`config.mk`:
```
export PLATFORM = asap7
export DESIGN_NAME = xform_engine
export DESIGN_NICKNAME = d
export VERILOG_FILES = /design/src/rtl/xform_pkg.sv /design/src/rtl/xform_mem.sv /design/src/rtl/xform_engine.sv
export SDC_FILE = /design/constraint.sdc
export NUM_CORES = 2
export LEC_CHECK = 0
export ABC_AREA = 1
export BUFFER_PORTS_ARGS = -buffer_cell BUFx4_ASAP7_75t_R
export CORE_ASPECT_RATIO = 0.75
export CORE_MARGIN = 1
export CORE_UTILIZATION = 55
export CORNER = TC
export DETAILED_ROUTE_END_ITERATION = 10
export HOLD_SLACK_MARGIN = 10.0
export MAX_ROUTING_LAYER = M5
export PLACE_DENSITY_LB_ADDON = 0.2
export SKIP_LAST_GASP = 1
export SLEW_MARGIN = 20
export SYNTH_ARGS = -nofsm -noshare
export SYNTH_HDL_FRONTEND = slang
export SYNTH_SLANG_ARGS = --single-unit
```
`constraint.sdc`:
```
# times in ps, capacitances in fF
create_clock -name clk_i -period 305 [get_ports clk_i]
set_input_delay 15.25 -clock clk_i [delete_from_list [all_inputs] [get_ports clk_i]]
set_output_delay 15.25 -clock clk_i [all_outputs]
set_load 1 [all_outputs]
```
`src/rtl/xform_pkg.sv`:
```
// Shared types and helpers for the xform_engine datapath.
// Optional XFORM_PARITY_EN adds a registered parity output on the top.
package xform_pkg;

  localparam int ROUNDS_W = 8;
  // Upper bound on datapath width accepted by the generic byte-swap helper.
  localparam int MAX_DW   = 1024;

  typedef enum logic [1:0] {
    IDLE = 2'd0,
    RUN  = 2'd1,
    HOLD = 2'd2
  } state_t;

  typedef enum logic [1:0] {
    ROL   = 2'd0,
    ROR   = 2'd1,
    INV   = 2'd2,
    BSWAP = 2'd3
  } op_t;

  typedef struct packed {
    op_t                 op;
    logic [ROUNDS_W-1:0] rounds;
    logic                err;
  } status_t;

  // Reverses the order of the low nbytes bytes of d; upper bytes return zero.
  function automatic logic [MAX_DW-1:0] bswap(input logic [MAX_DW-1:0] d, input int nbytes);
    logic [MAX_DW-1:0] r;
    r = '0;
    for (int i = 0; i < MAX_DW / 8; i++) begin
      if (i < nbytes) r[8*i +: 8] = d[8*(nbytes-1-i) +: 8];
    end
    return r;
  endfunction

endpackage

```
`src/rtl/xform_mem.sv`:
```
// Byte-enable scratch RAM with a registered read port; a same-address
// read during a write returns the previous contents.
module xform_mem #(
  parameter int DATA_WIDTH = 32,
  parameter int ADDR_WIDTH = 6
) (
  input  logic                    clk_i,
  input  logic                    rst_ni,
  input  logic                    we_i,
  input  logic [ADDR_WIDTH-1:0]   addr_i,
  input  logic [DATA_WIDTH-1:0]   wdata_i,
  input  logic [DATA_WIDTH/8-1:0] be_i,
  output logic [DATA_WIDTH-1:0]   rdata_o
);

  localparam int DEPTH = 1 << ADDR_WIDTH;
  localparam int NB    = DATA_WIDTH / 8;

  logic [DATA_WIDTH-1:0] mem_q [DEPTH];

  always_ff @(posedge clk_i) begin
    if (we_i) begin
      for (int k = 0; k < NB; k++) begin
        if (be_i[k]) mem_q[addr_i][8*k +: 8] <= wdata_i[8*k +: 8];
      end
    end
  end

  always_ff @(posedge clk_i or negedge rst_ni) begin
    if (!rst_ni) rdata_o <= '0;
    else         rdata_o <= mem_q[addr_i];
  end

endmodule

```
`src/rtl/xform_engine.sv`:
```
// Back-pressured byte-merge / multi-round transform engine with scratch RAM.
// Define XFORM_PARITY_EN to add the registered parity_o output.
//
// state | meaning
// IDLE  | ready for a job; held word seeds the next merge
// RUN   | applying one round of the latched op per cycle
// HOLD  | result presented until the consumer takes it
module xform_engine
  import xform_pkg::*;
#(
  parameter int                    DATA_WIDTH  = 32,
  parameter int                    ADDR_WIDTH  = 6,
  parameter logic [DATA_WIDTH-1:0] RESET_VALUE = '0
) (
  input  logic                    clk_i,
  input  logic                    rst_ni,
  input  logic                    in_valid_i,
  output logic                    in_ready_o,
  input  logic [DATA_WIDTH-1:0]   in_data_i,
  input  logic [DATA_WIDTH/8-1:0] in_be_i,
  input  op_t                     in_op_i,
  input  logic [ROUNDS_W-1:0]     in_rounds_i,
  output logic                    out_valid_o,
  input  logic                    out_ready_i,
  output logic [DATA_WIDTH-1:0]   out_data_o,
  output status_t                 out_status_o,
  input  logic                    flush_i,
  output logic                    err_o,
  input  logic                    err_clr_i,
  output logic                    busy_o,
  input  logic                    mem_we_i,
  input  logic [ADDR_WIDTH-1:0]   mem_addr_i,
  input  logic [DATA_WIDTH-1:0]   mem_wdata_i,
  input  logic [DATA_WIDTH/8-1:0] mem_be_i,
  output logic [DATA_WIDTH-1:0]   mem_rdata_o
`ifdef XFORM_PARITY_EN
  ,
  output logic                    parity_o
`endif
);

  localparam int NB = DATA_WIDTH / 8;

  state_t                state_q, state_d;
  logic [DATA_WIDTH-1:0] held_q, held_d;
  logic [DATA_WIDTH-1:0] merged, stepped;
  logic [MAX_DW-1:0]     held_ext, held_swapped;
  op_t                   op_q;
  logic [ROUNDS_W-1:0]   rounds_q, cnt_q, cnt_d;
  logic                  err_q, err_d, st_err_q;
  logic                  accept, abort, enter_hold;

  always_comb begin
    merged = held_q;
    for (int k = 0; k < NB; k++) begin
      if (in_be_i[k]) merged[8*k +: 8] = in_data_i[8*k +: 8];
    end
  end

  always_comb begin
    held_ext                     = '0;
    held_ext[DATA_WIDTH-1:0]     = held_q;
    held_swapped                 = bswap(held_ext, NB);
    stepped                      = held_q;
    case (op_q)
      ROL:     stepped = {held_q[DATA_WIDTH-2:0], held_q[DATA_WIDTH-1]};
      ROR:     stepped = {held_q[0], held_q[DATA_WIDTH-1:1]};
      INV:     stepped = ~held_q;
      BSWAP:   stepped = held_swapped[DATA_WIDTH-1:0];
      default: stepped = held_q;
    endcase
  end

  always_ff @(posedge clk_i or negedge rst_ni) begin
    if (!rst_ni) state_q <= IDLE;
    else         state_q <= state_d;
  end

  always_comb begin
    state_d = state_q;
    held_d  = held_q;
    cnt_d   = cnt_q;
    accept  = 1'b0;
    abort   = 1'b0;
    case (state_q)
      IDLE: begin
        if (in_valid_i) begin
          accept  = 1'b1;
          held_d  = merged;
          cnt_d   = '0;
          state_d = (in_rounds_i == '0) ? HOLD : RUN;
        end
      end
      RUN: begin
        // An aborted round is not applied: the held word keeps the last completed round.
        if (flush_i) begin
          abort   = 1'b1;
          state_d = IDLE;
        end else begin
          held_d = stepped;
          cnt_d  = cnt_q + ROUNDS_W'(1);
          if (cnt_d == rounds_q) state_d = HOLD;
        end
      end
      HOLD: begin
        if (out_ready_i) begin
          state_d = IDLE;
        end else if (flush_i) begin
          abort   = 1'b1;
          state_d = IDLE;
        end
      end
      default: state_d = IDLE;
    endcase
    err_d      = abort ? 1'b1 : (err_clr_i ? 1'b0 : err_q);
    enter_hold = (state_q != HOLD) && (state_d == HOLD);
  end

  always_ff @(posedge clk_i or negedge rst_ni) begin
    if (!rst_ni) begin
      held_q   <= RESET_VALUE;
      op_q     <= ROL;
      rounds_q <= '0;
      cnt_q    <= '0;
      err_q    <= 1'b0;
      st_err_q <= 1'b0;
    end else begin
      held_q <= held_d;
      cnt_q  <= cnt_d;
      err_q  <= err_d;
      if (accept) begin
        op_q     <= in_op_i;
        rounds_q <= in_rounds_i;
      end
      if (enter_hold) st_err_q <= err_q;
    end
  end

`ifdef XFORM_PARITY_EN
  logic parity_q;
  always_ff @(posedge clk_i or negedge rst_ni) begin
    if (!rst_ni) parity_q <= 1'b0;
    else         parity_q <= ^held_d;
  end
  assign parity_o = parity_q;
`endif

  assign in_ready_o          = (state_q == IDLE);
  assign out_valid_o         = (state_q == HOLD);
  assign busy_o              = (state_q != IDLE);
  assign out_data_o          = held_q;
  assign err_o               = err_q;
  assign out_status_o.op     = op_q;
  assign out_status_o.rounds = rounds_q;
  assign out_status_o.err    = st_err_q;

  xform_mem #(
    .DATA_WIDTH(DATA_WIDTH),
    .ADDR_WIDTH(ADDR_WIDTH)
  ) u_mem (
    .clk_i  (clk_i),
    .rst_ni (rst_ni),
    .we_i   (mem_we_i),
    .addr_i (mem_addr_i),
    .wdata_i(mem_wdata_i),
    .be_i   (mem_be_i),
    .rdata_o(mem_rdata_o)
  );

endmodule

```
==> PnR_summary.wiki <==
{| class="wikitable"
! Metric !! Value
|-
| Status || finished with violations
|-
| Violations in the final reports || setup timing
|-
| M2 track demand over resource in global routing || 0.390
|-
| WP data required || 397 ps
|-
| Beginning of the critical path || cnt_q[1]
|-
| Share of post-route cells with drive strength above 1 || 0.176
|-
| Leading cell type in the layout, fill and taps excluded || NOR2x1
|-
| Initial cell density of the core || 0.553
|-
| Hold WS || 25.8 ps
|-
| Portion of synthesized cell area occupied by the leading cell type || 0.411
|-
| Final Hold Violating Endpoints || 0
|-
| Longest individual stage delay on the worst path || 76 ps
|-
| Unrepaired setup endpoints after global routing || true
|-
| Commonest cells after routing, fill and taps aside || NOR2x1 (2251), AO21x1 (2153), DFFHQNx1 (2048), OR4x1 (1207), BUFx2 (459)
|-
| CTS buffer count || 106
|-
| Static Leakage || 1410 nW
|-
| Library cell appearing most often on the critical path || NAND2x1
|-
| Gp weighted congestion || 0.653
|-
| Nets@finish || 11448
|-
| Reg area || 630 sq um
|-
| M4 Usage GRT || 0.0392
|-
| Dominant cells by area after synthesis || DFFHQNx1 (41%), NOR2x1 (14%), AO21x1 (13%)
|-
| Mean cell area of the mapped netlist || 0.131 sq um
|-
| Worst vdd ir || 12.5 mV
|-
| Max frequency || 3.13 GHz
|-
| Worst slack, placed || -23.2 ps
|-
| CTS sink count || 2134
|-
| Worst r2r path cells || 9
|-
| Busiest layer in global routing || M2
|-
| Biggest fanout along the worst timing path || 5
|-
| Sequential share of the synthesized area || 0.433
|-
| Worst Setup Path Type || register to register
|-
| Total I/O pin count || 174
|-
| Post-synthesis instance area || 0.00145 sq mm
|-
| Critical Path End Type || register
|-
| Register bit total from synthesis || 2134
|-
| Shortest period the worst path allows || 320 ps
|-
| Worst-margin pin slew || 245 ps
|-
| Remaining routing DRC violations || 0
|-
| First drt pass iteration count || 5
|-
| Setup TNS || -81.2 ps
|-
| Critical Path AT || 411 ps
|-
| Path category of the worst min-delay check || input port to register
|-
| WL per Instance || 3.18 microns
|-
| Async set-or-reset flop fraction in the synthesized netlist || 0.0403
|-
| Clock latency on the worst-skew pair || 117 ps
|-
| CP Buf/Inv Count || 0
|-
| Number of vias per cell || 8.90
|-
| Drt initial violations || 2868
|-
| Main flop type after synthesis || DFFHQNx1
|-
| Cell depth of the worst hold path || 7
|-
| DPL Wire Length || 23800 microns
|-
| Synthesis warning total || 1
|-
| Slew headroom || 0.235
|-
| Final Cycle Share || 1.05
|-
| Synthesized instance count || 11100
|-
| Reg2reg end || st_err_q
|-
| Area growth from synthesis to final layout || 7.86%
|-
| Number of I/O port buffers || 173
|-
| Area of the multi-input gates || 693 sq um
|-
| Endpoint with the worst hold slack || out_data_o[23]
|-
| Fin. max-slew vios || 0
|-
| R2R setup slack || -15 ps
|-
| Category of cells accounting for the largest share of critical-path delay || simple AND/OR/NAND/NOR gates
|-
| CTS Root Buffer Type || BUFx16f
|-
| Wire length after detailed routing || 37900 microns
|-
| Maximum number of pins on one net before global-route repair || 65
|-
| Grt total ovfl || 0
|-
| Top cell type by total area after synthesis || DFFHQNx1
|-
| CTS Buffer Depth || 3
|-
| Distinct cell type count of the synthesized netlist || 44
|-
| Standard cell core area || 0.00263 sq mm
|-
| Minimum setup slack in the final design || -14.7 ps
|-
| Clock tree from TritonCTS || done
|-
| GR Layer Usage M3 || 0.297
|-
| Antenna Violating Nets Remaining || 0
|-
| GRT Total Usage || 0.199
|-
| Power Dens Cells || 14600 mW/mm^2
|-
| Vias || 106148
|-
| Fillers || 12693
|-
| Fin Clk Skew || 16.9 ps
|-
| Critical hold path startpoint || in_be_i[2]
|-
| Final setup violation count || 16
|-
| Die width || 61.4 microns
|-
| First-pass GRT wire length || 55200 microns
|-
| Number of global-route vias before repair || 91944
|-
| Vertical die dimension || 46.5 microns
|-
| Kind of start point of the critical path || register
|-
| Clock-pin slew on the worst setup and hold paths || 18 ps
|-
| Max-capacitance violation count || 0
|-
| Ordered list of cells on the worst path || NOR2x2, NAND3x2, XOR2x1, XOR2x2, NAND2x1, NOR3x1, AOI21x1, NAND2x1, NAND2x1
|-
| Worst flop-to-flop path startpoint || cnt_q[1]
|-
| Number of core rows || 164
|-
| Die area || 0.00286 sq mm
|-
| Highest-delay cell along the critical path || DFFASRHQNx1
|-
| Diode insertion count for antenna repair || 0
|-
| CTS H-tree lvls || 3
|}
## layer usage
| metal | wire length, microns | vias to the layer above | share of wire |
|---|---|---|---|
| M4 | 5250 | 615 | 0.14 |
| M1 | - | 38867 | - |
| M3 | 17500 | 8185 | 0.46 |
| M6 | 0 | 0 | 0 |
| M5 | 748 | 0 | 0.020 |
| M2 | 14400 | 58481 | 0.38 |
| M7 | 0 | - | 0 |
## per-stage QoR
step	instances	utilization	power [W]	instance area [sq um]
floorplan	11185	-	0.0148	1460
global placement	11245	0.558	0.0155	1470
detailed placement	11245	0.558	0.0156	1470
CTS	11912	0.596	0.0229	1570
global route	11932	0.597	0.0234	1570
finish	11932	0.597	0.0230	1570
## worst max-delay path by stage
stage / to / slack [ps] / cells past startpoint
global route: st_err_q / -19 / 12
floorplan: st_err_q / -13 / 9
global placement: u_mem.rdata_o[27] / -20 / 10
CTS: st_err_q / -3 / 10
detailed placement: u_mem.rdata_o[11] / -23 / 10
finish: st_err_q / -15 / 9
## flip-flops by register name, indices dropped and copies added, names as in the netlist
name / flops
op_q: 2
u_mem.rdata_o: 32
out_data_o: 32
cnt_q: 8
err_o: 1
state_q: 2
rounds_q: 8
st_err_q: 1
u_mem.mem_q: 2048
## final cells by class
cell class              instances  area share
multi-input cells            7270       0.442
flip-flops and latches       2134       0.401
repair buffers               1416      0.0950
clock buffers                 166      0.0384
inverters                     339     0.00997
well taps                     494     0.00918
tie cells                      86     0.00240
clock inverters                27     0.00177
## power by group
part | internal, W | total (W) | switching, W
clock network | 0.00446 | 0.00742 | 0.00297
registers | 0.0102 | 0.0111 | 0.000925
logic | 0.00238 | 0.00445 | 0.00207
total | 0.0170 | 0.0230 | 0.00596
## cells in the mapped netlist, drive strengths merged, types with 12 or more instances
library cell  instances
OR4                1207
AO221                32
DFFASRHQN            86
AO22                 69
AND3                379
OAI22                82
AO21               2153
AOI21                13
DFFHQN             2048
NOR2               2254
BUF                1359
INV                 339
AND4                268
OAI21               210
AOI22                48
OA221                13
NAND2               138
OA22                139
OR3                  12
OA21                163
AND2                 45
## kinds of logic (layout without fill, tap and decap cells)
group                  after synthesis  in the layout  synth area share
AO/OA/AOI/OAI                     2945           2947             0.200
flip-flops                        2134           2134             0.433
AND/OR/NAND/NOR                   4316           4317             0.276
other                                1             86         0.0000301
XOR/XNOR                             6              6          0.000672
buffers and inverters             1698           1948            0.0906
## worst min-delay path: cells and delay by family
family                 cells  cell delay, ps
AOI/OAI and AO/OA          3              55
buffers and inverters      4              80
## timing repair
| item | 4_1_cts | 5_1_grt |
|---|---|---|
| hold endpoints to repair | 2214 | 0 |
| endpoints found under the setup margin | 2 | 32 |
| cloned | 0 | 3 |
| pin swaps | 1 | 8 |
| setup buffers | 3 | 17 |
| hold buffers | 471 | 0 |
Note: power is estimated with default switching activity, not from simulation.
